File: config.mk
export PLATFORM = ihp-sg13g2
export DESIGN_NAME = cordic_host_driver
export DESIGN_NICKNAME = d
export VERILOG_FILES = /design/src/rtl/cordic_host_pkg.sv /design/src/rtl/cordic_host_timer.sv /design/src/rtl/cordic_host_driver.sv
export SDC_FILE = /design/constraint.sdc
export NUM_CORES = 1
export LEC_CHECK = 0
export BUFFER_PORTS_ARGS = -buffer_cell sg13g2_buf_2
export CAP_MARGIN = 10
export CORE_ASPECT_RATIO = 0.5
export CORE_MARGIN = 20
export CORE_UTILIZATION = 50
export CTS_BUF_LIST = sg13g2_buf_8
export CTS_CLUSTER_SIZE = 4
export DETAILED_ROUTE_END_ITERATION = 8
export GPL_ROUTABILITY_DRIVEN = 0
export HOLD_SLACK_MARGIN = 0.12
export PLACE_DENSITY = 0.87
export SYNTH_ARGS = -nofsm -noshare
export SYNTH_HDL_FRONTEND = slang
export SYNTH_SLANG_ARGS = --single-unit
export TNS_END_PERCENT = 10
File: constraint.sdc
create_clock -name clock -period 1.85 [get_ports clock]
set_clock_uncertainty 0.1 [all_clocks]
set_input_delay 0.0925 -clock clock [delete_from_list [all_inputs] [get_ports clock]]
set_output_delay 0.0925 -clock clock [all_outputs]
set_load 0.005 [all_outputs]
File: src/rtl/cordic_host_pkg.sv
// Shared constants for the CORDIC chip host driver: pin map and state encoding.
package cordic_host_pkg;

    localparam int PIN_W    = 12;
    localparam int OPND_LSB = 0;
    localparam int OPND_W   = 10;
    localparam int MODE_TGL = 10;
    localparam int OUT_TGL  = 11;
    localparam int VAL_W    = 11;
    localparam int DONE_BIT = 11;

    // State encoding, kept as plain constants for legacy tool flows.
    typedef logic [2:0] state_t;
    localparam state_t ST_IDLE      = 3'd0;
    localparam state_t ST_MODE      = 3'd1;
    localparam state_t ST_SETTLE    = 3'd2;
    localparam state_t ST_WAIT_DONE = 3'd3;
    localparam state_t ST_TOG       = 3'd4;
    localparam state_t ST_GAP       = 3'd5;
    localparam state_t ST_RESTORE   = 3'd6;
    localparam state_t ST_RESP      = 3'd7;

    function automatic int max3(input int a, input int b, input int c);
        int m;
        m = (a > b) ? a : b;
        return (m > c) ? m : c;
    endfunction

endpackage

File: src/rtl/cordic_host_timer.sv
// Loadable down-counter with a zero flag; shared by the settle, gap and timeout phases.
module cordic_host_timer #(
    parameter int W = 10
) (
    input  logic         clock,
    input  logic         reset_n,
    input  logic         load_i,
    input  logic [W-1:0] load_val_i,
    input  logic         dec_i,
    output logic         zero_o
);

    logic [W-1:0] count_q;

    // NOTE: clocked state uses non-blocking assignments so every register sees pre-edge values.
    always_ff @(posedge clock) begin
        if (!reset_n) begin
            count_q <= '0;
        end else if (load_i) begin
            count_q <= load_val_i;
        end else if (dec_i && (count_q != '0)) begin
            count_q <= count_q - W'(1);
        end
    end

    assign zero_o = (count_q == '0);

endmodule

File: src/rtl/cordic_host_driver.sv
// Host-side master for the CORDIC chip pin interface: request in, pin sequencing,
// two-word capture, response out.
module cordic_host_driver
    import cordic_host_pkg::*;
#(
    parameter int SETTLE_CYCLES = 4,
    parameter int TOGGLE_GAP    = 2,
    parameter int TIMEOUT       = 1023
) (
    input  logic               clock,
    input  logic               reset_n,
    input  logic               req_valid,
    output logic               req_ready,
    input  logic [OPND_W-1:0]  req_angle,
    input  logic               req_mode,
    output logic               rsp_valid,
    input  logic               rsp_ready,
    output logic [VAL_W-1:0]   rsp_val0,
    output logic [VAL_W-1:0]   rsp_val1,
    output logic               rsp_timeout,
    output logic [PIN_W-1:0]   chip_in,
    input  logic [PIN_W-1:0]   chip_out
);

    localparam int CNT_MAX = max3(SETTLE_CYCLES, TOGGLE_GAP, TIMEOUT);
    localparam int CNT_W   = $clog2(CNT_MAX + 1);

    state_t              state_q, state_d;
    logic [OPND_W-1:0]   opnd_q, opnd_d;
    logic                mode_tgl_q, mode_tgl_d;
    logic                out_tgl_q, out_tgl_d;
    logic                mode_mirror_q, mode_mirror_d;
    logic [VAL_W-1:0]    rsp_val0_q, rsp_val0_d;
    logic [VAL_W-1:0]    rsp_val1_q, rsp_val1_d;
    logic                rsp_timeout_q, rsp_timeout_d;
    logic [VAL_W-1:0]    val_q;
    logic                done_q;

    logic                tmr_load;
    logic [CNT_W-1:0]    tmr_load_val;
    logic                tmr_dec;
    logic                tmr_zero;

    cordic_host_timer #(
        .W (CNT_W)
    ) u_timer (
        .clock      (clock),
        .reset_n    (reset_n),
        .load_i     (tmr_load),
        .load_val_i (tmr_load_val),
        .dec_i      (tmr_dec),
        .zero_o     (tmr_zero)
    );

    // Pin-side toggles are decided one state early so they appear registered in their own state.
    always_comb begin
        // NOTE: every next-state signal gets a default here, so no latch is inferred.
        state_d       = state_q;
        opnd_d        = opnd_q;
        mode_tgl_d    = 1'b0;
        out_tgl_d     = 1'b0;
        mode_mirror_d = mode_mirror_q;
        rsp_val0_d    = rsp_val0_q;
        rsp_val1_d    = rsp_val1_q;
        rsp_timeout_d = rsp_timeout_q;
        tmr_load      = 1'b0;
        tmr_load_val  = '0;
        tmr_dec       = 1'b0;

        case (state_q)
            ST_IDLE: begin
                if (req_valid) begin
                    opnd_d        = req_angle;
                    rsp_val0_d    = '0;
                    rsp_val1_d    = '0;
                    rsp_timeout_d = 1'b0;
                    if (req_mode != mode_mirror_q) begin
                        mode_tgl_d    = 1'b1;
                        mode_mirror_d = ~mode_mirror_q;
                    end
                    state_d = ST_MODE;
                end
            end
            ST_MODE: begin
                tmr_load     = 1'b1;
                tmr_load_val = CNT_W'(SETTLE_CYCLES - 1);
                state_d      = ST_SETTLE;
            end
            ST_SETTLE: begin
                if (tmr_zero) begin
                    tmr_load     = 1'b1;
                    tmr_load_val = CNT_W'(TIMEOUT - 1);
                    state_d      = ST_WAIT_DONE;
                end else begin
                    tmr_dec = 1'b1;
                end
            end
            ST_WAIT_DONE: begin
                if (done_q) begin
                    rsp_val0_d = val_q;
                    out_tgl_d  = 1'b1;
                    state_d    = ST_TOG;
                end else if (tmr_zero) begin
                    rsp_timeout_d = 1'b1;
                    rsp_val0_d    = '0;
                    rsp_val1_d    = '0;
                    state_d       = ST_RESP;
                end else begin
                    tmr_dec = 1'b1;
                end
            end
            ST_TOG: begin
                tmr_load     = 1'b1;
                tmr_load_val = CNT_W'(TOGGLE_GAP - 1);
                state_d      = ST_GAP;
            end
            ST_GAP: begin
                if (tmr_zero) begin
                    rsp_val1_d = val_q;
                    out_tgl_d  = 1'b1;
                    state_d    = ST_RESTORE;
                end else begin
                    tmr_dec = 1'b1;
                end
            end
            ST_RESTORE: begin
                state_d = ST_RESP;
            end
            ST_RESP: begin
                if (rsp_ready) begin
                    state_d = ST_IDLE;
                end
            end
            default: begin
                state_d = ST_IDLE;
            end
        endcase
    end

    always_ff @(posedge clock) begin
        if (!reset_n) begin
            state_q       <= ST_IDLE;
            opnd_q        <= '0;
            mode_tgl_q    <= 1'b0;
            out_tgl_q     <= 1'b0;
            mode_mirror_q <= 1'b0;
            rsp_val0_q    <= '0;
            rsp_val1_q    <= '0;
            rsp_timeout_q <= 1'b0;
            val_q         <= '0;
            done_q        <= 1'b0;
        end else begin
            state_q       <= state_d;
            opnd_q        <= opnd_d;
            mode_tgl_q    <= mode_tgl_d;
            out_tgl_q     <= out_tgl_d;
            mode_mirror_q <= mode_mirror_d;
            rsp_val0_q    <= rsp_val0_d;
            rsp_val1_q    <= rsp_val1_d;
            rsp_timeout_q <= rsp_timeout_d;
            val_q         <= chip_out[VAL_W-1:0];
            done_q        <= chip_out[DONE_BIT];
        end
    end

    assign req_ready   = (state_q == ST_IDLE);
    assign rsp_valid   = (state_q == ST_RESP);
    assign rsp_val0    = rsp_val0_q;
    assign rsp_val1    = rsp_val1_q;
    assign rsp_timeout = rsp_timeout_q;

    assign chip_in[OPND_LSB +: OPND_W] = opnd_q;
    assign chip_in[MODE_TGL]           = mode_tgl_q;
    assign chip_in[OUT_TGL]            = out_tgl_q;

endmodule

==> results.ini, run 1 <==
[status]
status=finished with violations
failing_checks=fanout limit

[setup_path]
worstSetupStartpointType=flop
worst_ep_arrival_time_ps=1780
timing.critical_path.required_ps=1850
timing_worst_setup_path_type=reg -> reg
setup.reg_to_reg.worst_slack_ps=70
critPathMaxFanout=8
critPathCaptureType=flop

[global_routing]
grt_pass1_wl_um=20920
grt_pass1_vias=2890
antenna_violations_before_repair=0
grt_overflow_total=0
global_route.usage.total_pct=8.917
maximum_number_of_pins_on_one_net_before_global_route_repair=17

[power_and_ir_drop]
internal_power_mw=3.209
seq_power_share_pct=47.5
vdd.ir_drop.worst_v=0.006760
sw_frac_of_total_pct=28.25
cellPowerDensity_mw_per_mm2=599.5
clock_power_share_pct=23.8
p_sw_mw=1.264
power.share.combinational_pct=28.7
total_leakage_power_nw=226.4

[die]
ioPinCount=64
floorplan.core_area_mm2=0.01006
fp-row-count=18
initial_utilization_pct=54.60
tap_cells=0
die-height_um=114.1
die_width_um=188.2
floorplan.die_area_mm2=0.02148

[drt]
wire_length_per_cell_um=27.86
drt_drc_violations_left=0
num_vias=3071
drtAntennaViolNets=0
drtIter0Drc=333
totalWireLength_um=13870
first_pass_iteration_count_of_the_detailed_router=4
detail_route.vias_per_cell=6.167

[timing]
slew_headroom_pct=75.54
pins_over_their_fanout_limit=1
report.final.setup_viol=0
tightestPinTransition_ps=613.2
max_clock_freq_mhz=562.5
final_max_slew_viol_count=0
minimum_clock_period_after_layout_ps=1778
tns_ps=0
final_critical_path_setup_slack_ps=72.34
hold_viol=0
grt_setup_unrepaired=no
final.period_utilization_pct=96.09

[placement]
placement.io_buffers=63
dp_worst_setup_slack_ps=365.0
hpwlAfterDp_um=8254

[synth]
synth_top_area_cell=sg13g2_dfrbpq_1
yosys_warnings=1
yosys.area.top_type_share_pct=54.41
postSynthRegisterBits=61
dominantRegCellSynth=sg13g2_dfrbpq_1
ys_seq_area_share_pct=54.41
netlist_instances=320
yosys.cell_count.top_type=sg13g2_dfrbpq_1
yosys.cell_types.count=33
synth.top_cells.by_count=61 x sg13g2_dfrbpq_1, 44 x sg13g2_and2_1, 30 x sg13g2_nand2_1
syn_area_mm2=0.005492
syn_avg_cell_area_um2=17.16
synth_top_cells_by_area=sg13g2_dfrbpq_1 54%, sg13g2_and2_1 7.3%, sg13g2_a21oi_1 4.3%

[layout]
layout.nets=524
antenna-diode-count=0
finish.utilization_pct=74.19
final_layout_size_suffix_gt1_share_pct=18.27
syn2layout_area_growth_pct=35.88

[min_path]
hold_class=reg -> reg

[cts]
cts_buf_count=17
clk_path_buf_depth=2
htreeDepth=4
cts_num_sinks=61
clk-insertion-delay-late_ps=220
clkSlewWorstSetupHoldPaths_ps=30
cts_root_buffer=sg13g2_buf_8
cts_tree=built
cts_setup_buffers=0

[flow_run]
drv_cap=0

## power groups by stage
stage	registers, mW	clock network (mW)	logic, mW
floorplan	2.09	0	0.859
global placement	2.12	0	1.12
detailed placement	2.13	0	1.14
CTS	2.12	1.05	1.21
global route	2.14	1.13	1.40
finish	2.12	1.06	1.28
## flip-flops by register name (all words and copies together), names as in the netlist
signal           flops
mode_tgl_q           1
done_q               1
state_q              3
opnd_q              10
rsp_val0            11
u_timer.count_q     10
out_tgl_q            1
val_q               11
rsp_timeout          1
mode_mirror_q        1
rsp_val1            11
## worst paths after layout
| kind | from | to | cells after the start |
|---|---|---|---|
| max | state_q[1]$_SDFFE_PN0P_ | opnd_q[0]$_SDFFE_PN0P_ | 6 |
| min | opnd_q[8]$_SDFFE_PN0P_ | opnd_q[8]$_SDFFE_PN0P_ | 2 |
| max reg2reg | state_q[1]$_SDFFE_PN0P_ | opnd_q[0]$_SDFFE_PN0P_ | 6 |
| min reg2reg | opnd_q[8]$_SDFFE_PN0P_ | opnd_q[8]$_SDFFE_PN0P_ | 2 |
## worst max-delay path: stages (launching register included)
cell and delay [ps]:
sg13g2_dfrbpq_1 240, sg13g2_nor3_2 160, sg13g2_buf_2 160, sg13g2_nand3_1 130, sg13g2_dlygate4sd3_1 420, sg13g2_a21oi_1 70, sg13g2_dlygate4sd3_1 390
## what timing repair did
| item | in CTS | in global routing |
|---|---|---|
| hold buffers | 32 | 0 |
| endpoints found under the hold margin | 30 | 0 |
| gates resized for setup | 0 | 2 |
| endpoints found under the setup margin | 0 | 2 |
## cell usage in the layout (no fill, tap or decap), types with 13 or more instances in the layout
| cell | count |
|---|---|
| sg13g2_dlygate4sd3_1 | 32 |
| sg13g2_nor2_1 | 17 |
| sg13g2_tiehi | 61 |
| sg13g2_nand3_1 | 21 |
| sg13g2_o21ai_1 | 15 |
| sg13g2_buf_1 | 20 |
| sg13g2_buf_2 | 65 |
| sg13g2_nand2_1 | 30 |
| sg13g2_and2_1 | 44 |
| sg13g2_a21oi_1 | 26 |
| sg13g2_buf_8 | 17 |
| sg13g2_mux2_1 | 13 |
| sg13g2_dfrbpq_1 | 61 |
## cell families (layout without fill, tap and decap cells)
family	count (synthesis)	count (layout)	synth area share [%]
AND/OR/NAND/NOR	154	154	25.60
other	1	61	0.1321
AO/OA/AOI/OAI	60	60	11.03
multiplexers	13	13	4.295
buffers and inverters	27	145	3.469
flip-flops	61	61	54.41
XOR/XNOR	4	4	1.057
## cell type report
cell class                      count  area (um2)
Multi-Input combinational cell    231        2313
Fill cell                         387        2596
Clock inverter                      3       16.33
Tie cell                           61       442.7
Timing Repair Buffer              117        1257
Clock buffer                       17       401.0
Sequential cell                    61        2988
Inverter                            8       43.55
## per-layer routing
layer	GRT usage, %	up-vias	wire (um)
Metal5	0	-	51
Metal4	1.278	8	1476
Metal3	11.03	221	4952
Metal2	25.81	1402	7391
Metal1	-	1440	-
## through the flow
step	cells	hold WS, ps	cell area (um2)	total power, mW
after floorplan	380	83.78	5928	2.954
after global placement	446	148.0	6514	3.246
after detailed placement	446	148.8	6514	3.271
after CTS	498	200.2	7454	4.378
after global routing	498	227.3	7463	4.670
final	498	210.6	7463	4.474
Power figures use the tool's default switching activity.
==> run 2, diff against run 1 <==
--- a/config.mk
+++ b/config.mk
@@ -5,7 +5,6 @@
 export SDC_FILE = /design/constraint.sdc
 export NUM_CORES = 1
 export LEC_CHECK = 0
-export BUFFER_PORTS_ARGS = -buffer_cell sg13g2_buf_2
 export CAP_MARGIN = 10
 export CORE_ASPECT_RATIO = 0.5
 export CORE_MARGIN = 20
@@ -13,9 +12,10 @@
 export CTS_BUF_LIST = sg13g2_buf_8
 export CTS_CLUSTER_SIZE = 4
 export DETAILED_ROUTE_END_ITERATION = 8
+export DONT_BUFFER_PORTS = 1
 export GPL_ROUTABILITY_DRIVEN = 0
 export HOLD_SLACK_MARGIN = 0.12
-export PLACE_DENSITY = 0.87
+export PLACE_DENSITY = 0.8
 export SYNTH_ARGS = -nofsm -noshare
 export SYNTH_HDL_FRONTEND = slang
 export SYNTH_SLANG_ARGS = --single-unit
==> run 2 against run 1 <==
  * The flow still finishes with violations (fanout limit)
  * Routed wire length down 21%
  * Die area unchanged
  * Clock power about the same
  * Global-route usage decreased by 1.7 points
  * Cell count fell by 9.4%
  * Power fell by 1.7%
  * Via count shrank 15%
==> results.ini, run 2 (synthesized netlist as in run 1, its figures left out) <==
[setup_path]
worstSetupStartpointType=flop
timing.critical_path.required_ps=1850  ; about the same
critPathCaptureType=flop
setup.reg_to_reg.worst_slack_ps=80  ; about the same
crit_top_cell=sg13g2_dlygate4sd3_1
timing_worst_setup_path_type=reg -> reg
critical_path_buf_inv_count=4  ; +1
cpPeakStageDelay_ps=400  ; -20 ps
worst_path_dominant_cell_family=buffers and inverters
crit_chain=buf_1 -> nor3_2 -> buf_8 -> nand3_1 -> dlygate4sd3_1 -> a21oi_1 -> dlygate4sd3_1
worst_ep_arrival_time_ps=1770  ; about the same
critPathMaxFanout=8  ; unchanged
worst-r2r-cell-count=7  ; +1
r2r_end=mode_mirror_q$_SDFFE_PN0P_
cpMaxStageDelayCell=sg13g2_dlygate4sd3_1
worstReg2RegStart=state_q[1]$_SDFFE_PN0P_

[cts]
cts_root_buffer=sg13g2_buf_8
clk_path_buf_depth=2  ; unchanged
clk-insertion-delay-late_ps=220  ; about the same
cts_buf_count=17  ; unchanged
clkSlewWorstSetupHoldPaths_ps=30  ; about the same
htreeDepth=4  ; unchanged
cts_tree=built
cts_num_sinks=61  ; unchanged
cts_setup_buffers=0  ; unchanged

[die]
fp-row-count=18  ; unchanged
floorplan.die_area_mm2=0.02148  ; unchanged
ioPinCount=64  ; unchanged
die_width_um=188.2  ; unchanged
die-height_um=114.1  ; unchanged
tap_cells=0  ; unchanged
initial_utilization_pct=54.60  ; unchanged
floorplan.core_area_mm2=0.01006  ; unchanged

[timing]
pins_over_their_fanout_limit=1  ; unchanged
slew_headroom_pct=78.36  ; +2.8 points
minimum_clock_period_after_layout_ps=1769  ; -8.403 ps
hold_viol=0  ; unchanged
max_clock_freq_mhz=565.2  ; +0.47%
report.final.setup_viol=0  ; unchanged
final.period_utilization_pct=95.64  ; -0.45 points
tns_ps=0  ; unchanged
final_max_slew_viol_count=0  ; unchanged
tightestPinTransition_ps=542.5  ; -70.71 ps

[status]
failing_checks=fanout limit
status=finished with violations

[global_routing]
maximum_number_of_pins_on_one_net_before_global_route_repair=34  ; +17
global_route.usage.total_pct=7.194  ; -1.7 points
grt_pass1_vias=2602  ; -10%
grt_pass1_wl_um=17320  ; -17%
grt_overflow_total=0  ; unchanged
antenna_violations_before_repair=0  ; unchanged

[min_path]
hold_path_end=rsp_val0[9]$_SDFFE_PN0P_
hold_class=in -> reg
hold_start=reset_n
worst_hold_path.num_cells=3  ; +1

[layout]
n_fill_cell=429  ; +11%
finish.utilization_pct=71.23  ; -3.0 points
antenna-diode-count=0  ; unchanged
layout.nets=477  ; -9.0%
most-common-layout-cells=61 x sg13g2_dfrbpq_1, 61 x sg13g2_tiehi, 48 x sg13g2_dlygate4sd3_1
syn2layout_area_growth_pct=30.46
final_layout_size_suffix_gt1_share_pct=5.987  ; -12 points

[drt]
drtIter0Drc=128  ; -62%
detailed_routed_wire_length_on_metal3_um=4462  ; -9.9%
totalWireLength_um=11010  ; -21%
wire_length_per_cell_um=24.42  ; -12%
num_vias=2601  ; -15%
drt_drc_violations_left=0  ; unchanged
first_pass_iteration_count_of_the_detailed_router=4  ; unchanged
detail_route.vias_per_cell=5.767  ; -6.5%
drt-metal2-wl_um=6211  ; -16%
dr_wl_metal4_um=338  ; -77%
drtAntennaViolNets=0  ; unchanged

[placement]
placement.io_buffers=0  ; -100%
hpwlAfterDp_um=7777  ; -5.8%

[power_and_ir_drop]
vdd.ir_drop.worst_v=0.01531  ; +130%
total_leakage_power_nw=236.1  ; +4.3%
cellPowerDensity_mw_per_mm2=614.0  ; +2.4%

[flow_run]
drv_cap=0  ; unchanged

## run 2: cell count changes in the layout (fill, tap and decap cells not counted), sizes merged
cell         change
buf             -63
dlygate4sd3     +16
## run 2: cell type report
cell class                 instances  area (um2)  area share (%)
sequential                        61        2988           41.71
timing repair buffer              70       959.8           13.40
clock buffer                      17       401.0           5.596
clock inverter                     3       16.33          0.2279
tie                               61       442.7           6.179
multi-input combinational        231        2313           32.29
inverter                           8       43.55          0.6077
## run 2: where the power goes
group / internal [mW] / total [mW] / switching (mW)
Clock: 0.671 / 1.03 / 0.363
Sequential: 2.01 / 2.11 / 0.0980
Combinational: 0.532 / 1.25 / 0.721
## run 2: worst max path at each step
| stage | start | to | slack (ps) | cells after the start |
|---|---|---|---|---|
| after floorplan | u_timer.count_q[3]$_SDFFE_PN0P_ | rsp_val1[6]$_SDFFE_PN0P_ | 510 | 6 |
| after global placement | u_timer.count_q[0]$_SDFFE_PN0P_ | rsp_val1[10]$_SDFFE_PN0P_ | 350 | 6 |
| after detailed placement | u_timer.count_q[0]$_SDFFE_PN0P_ | rsp_val1[9]$_SDFFE_PN0P_ | 290 | 6 |
| after CTS | state_q[1]$_SDFFE_PN0P_ | mode_mirror_q$_SDFFE_PN0P_ | 40 | 7 |
| after global routing | state_q[1]$_SDFFE_PN0P_ | mode_mirror_q$_SDFFE_PN0P_ | -10 | 7 |
| final | state_q[1]$_SDFFE_PN0P_ | mode_mirror_q$_SDFFE_PN0P_ | 80 | 7 |
## run 2: timing repair
item,in CTS,in global routing
hold buffers,48,0
hold endpoints to repair,50,0
setup endpoints to repair,0,1
resized for setup,0,3
## run 2: stage by stage
| step | power [mW] | hold WS, ps | worst slack (ps) | instance area, um2 | std cells |
|---|---|---|---|---|---|
| CTS | 4.348 | 122.3 | 39.89 | 7098 | 445 |
| detailed placement | 3.201 | 84.76 | 293.8 | 5897 | 377 |
| finish | 4.400 | 117.1 | 80.74 | 7165 | 451 |
| global placement | 3.163 | 85.61 | 355.0 | 5897 | 377 |
| floorplan | 2.954 | 83.78 | 513.1 | 5928 | 380 |
| global route | 4.597 | 140.2 | -10.50 | 7165 | 451 |
## run 2: tightest hold or removal path: cells and delay by family
family / cells / cell delay [ps]
and+or+nand+nor: 2 / 240
AOI/OAI and AO/OA: 1 / 70
## run 2: routing by layer
| layer | GRT usage (%) | part of all wire (%) | up-vias |
|---|---|---|---|
| Metal1 | - | - | 1356 |
| Metal2 | 19.87 | 56 | 1163 |
| Metal3 | 10.33 | 41 | 82 |
| Metal4 | 0 | 3.1 | 0 |
| Metal5 | 0 | 0 | - |
==> run 3, diff against run 2 <==
--- a/config.mk
+++ b/config.mk
@@ -8,14 +8,14 @@
 export CAP_MARGIN = 10
 export CORE_ASPECT_RATIO = 0.5
 export CORE_MARGIN = 20
-export CORE_UTILIZATION = 50
+export CORE_UTILIZATION = 45
 export CTS_BUF_LIST = sg13g2_buf_8
 export CTS_CLUSTER_SIZE = 4
 export DETAILED_ROUTE_END_ITERATION = 8
 export DONT_BUFFER_PORTS = 1
 export GPL_ROUTABILITY_DRIVEN = 0
 export HOLD_SLACK_MARGIN = 0.12
-export PLACE_DENSITY = 0.8
+export PLACE_DENSITY = 0.74
 export SYNTH_ARGS = -nofsm -noshare
 export SYNTH_HDL_FRONTEND = slang
 export SYNTH_SLANG_ARGS = --single-unit
==> run 3 against run 2 <==
  * The flow still finishes with violations (fanout limit)
  * Sequential share of layout area grew 0.063 points
  * Routed wire length is 4.2% higher
  * Clock-buffer cell count unchanged
  * Register-to-register slack better by 80 ps
  * Via count shrank 0.19%
  * Power shrank 0.11%
  * Critical endpoint is now opnd_q[1]$_SDFFE_PN0P_
  * Non-clock buffer count decreased by 1
  * Cell area fell by 0.15%
==> results.ini, run 3 (synthesized netlist as in run 1, its figures left out) <==
[layout]
syn2layout_area_growth_pct=30.26
layout.nets=476  ; -0.21%
antenna-diode-count=0  ; unchanged
register_area_mm2=0.002988  ; unchanged
layout.cell_area.non_filler_mm2=0.007154  ; -0.15%
area_occupied_by_multi_input_gates_mm2=0.002306  ; -0.31%
finish.cell_count_without_fillers=450  ; -0.22%
n_fill_cell=537  ; +25%
most-common-layout-cells=61 x sg13g2_dfrbpq_1, 61 x sg13g2_tiehi, 50 x sg13g2_dlygate4sd3_1
final_layout_size_suffix_gt1_share_pct=5.778  ; -0.21 points

[setup_path]
critPathMaxFanout=8  ; unchanged
worstSetupStartpointType=flop
timing_worst_setup_path_type=reg -> reg
timing.critical_path.required_ps=1830  ; -20 ps
critPathCaptureType=flop
worst_ep_arrival_time_ps=1670  ; -100 ps

[cts]
htreeDepth=4  ; unchanged
clkSlewWorstSetupHoldPaths_ps=30  ; about the same
cts_tree=built
cts_num_sinks=61  ; unchanged
cts_buf_count=17  ; unchanged
cts_root_buffer=sg13g2_buf_8
clk-insertion-delay-late_ps=220  ; about the same
clk_path_buf_depth=2  ; unchanged

[die]
die_width_um=196.2  ; +4.3%
floorplan.core_area_mm2=0.01120  ; +11%
initial_utilization_pct=49.02  ; -5.6 points
ioPinCount=64  ; unchanged
floorplan.die_area_mm2=0.02318  ; +7.9%
tap_cells=0  ; unchanged
fp-row-count=19  ; +1
die-height_um=118.1  ; +3.5%

[status]
failing_checks=fanout limit
status=finished with violations

[drt]
totalWireLength_um=11470  ; +4.2%
drtAntennaViolNets=0  ; unchanged
wire_length_per_cell_um=25.49  ; +4.4%
drtIter0Drc=187  ; +46%
drt_drc_violations_left=0  ; unchanged
num_vias=2596  ; -0.19%
first_pass_iteration_count_of_the_detailed_router=4  ; unchanged
detail_route.vias_per_cell=5.769  ; about the same

[global_routing]
global_route.usage.total_pct=6.693  ; -0.50 points
grt_pass1_wl_um=17480  ; +0.95%
grt_overflow_total=0  ; unchanged
antenna_violations_before_repair=0  ; unchanged
grt_pass1_vias=2585  ; -0.65%
maximum_number_of_pins_on_one_net_before_global_route_repair=34  ; unchanged

[placement]
hpwlAfterDp_um=7672  ; -1.3%
postPlaceCellArea_mm2=0.005882  ; -0.25%
placement.io_buffers=0  ; unchanged
post-place-cells=375  ; -0.53%

[timing]
final.period_utilization_pct=91.49  ; -4.1 points
report.final.setup_viol=0  ; unchanged
pins_over_their_fanout_limit=1  ; unchanged
hold-worst-slack_ps=124.2  ; +7.077 ps
tightestPinTransition_ps=582.8  ; +40.30 ps
tns_ps=0  ; unchanged
slew_headroom_pct=76.76  ; -1.6 points
minimum_clock_period_after_layout_ps=1692  ; -76.77 ps
hold_viol=0  ; unchanged
final_max_slew_viol_count=0  ; unchanged
max_clock_freq_mhz=590.8  ; +4.5%
grt_setup_unrepaired=no

[power_and_ir_drop]
design_power_total_mw=4.395  ; -0.11%
vdd.ir_drop.worst_v=0.006602  ; -57%
total_leakage_power_nw=303.2  ; +28%
cellPowerDensity_mw_per_mm2=614.3  ; about the same

[flow_run]
drv_cap=0  ; unchanged

[min_path]
hold_class=in -> reg

[run 3: cell count changes in the layout (fill, tap and decap cells not counted), sizes merged]
cell	previous run	this run
buf	39	36
dlygate4sd3	48	50
[run 3: per-stage QoR]
stage	setup slack, ps	utilization (%)
6_report	157.5	63.85
5_1_grt	45.20	63.85
3_3_place_gp	269.7	52.50
3_5_place_dp	198.7	52.50
4_1_cts	4.983	63.51
2_1_floorplan	513.1	-
[run 3: timing repair]
action	in CTS	in global routing
setup buffers	0	0
gates resized for setup	0	1
setup endpoints to repair	0	5
hold buffers	50	0
hold endpoints to repair	52	0
[run 3: routing by layer]
metal / global-route usage, % / routed length, um / up-vias
Metal1: - / - / 1345
Metal2: 17.59 / 6094 / 1145
Metal3: 10.08 / 4837 / 103
Metal4: 0.07790 / 526 / 3
Metal5: 0 / 12 / -
[run 3: power breakdown]
group	internal (mW)	switching, mW
sequential	2.01	0.106
combinational	0.505	0.723
clock	0.671	0.374
[run 3: path summary, 6_finish.rpt]
kind,startpoint,to,slack (ps),cells after the start
hold reg to reg,val_q[2]$_SDFF_PN0_,rsp_val0[2]$_SDFFE_PN0P_,210,2
setup / recovery,state_q[2]$_SDFFE_PN0P_,opnd_q[1]$_SDFFE_PN0P_,160,7
hold / removal,reset_n,rsp_val0[8]$_SDFFE_PN0P_,120,3
setup reg to reg,state_q[2]$_SDFFE_PN0P_,opnd_q[1]$_SDFFE_PN0P_,160,7
[run 3: final cells by class]
cell class / count / area share [%]
tie cells: 61 / 6.188
repair buffers: 69 / 13.37
flip-flops and latches: 61 / 41.77
clock buffers: 17 / 5.605
multi-input cells: 231 / 32.23
clock inverters: 3 / 0.2283
inverters: 8 / 0.6087
[run 3: worst max-delay path: stages (launching register included)]
cell                  delay (ps)
sg13g2_dfrbpq_1              180
sg13g2_buf_1                 140
sg13g2_nor3_1                190
sg13g2_buf_1                 180
sg13g2_buf_2                 170
sg13g2_nand3_1               100
sg13g2_dlygate4sd3_1         400
sg13g2_a21oi_1                90
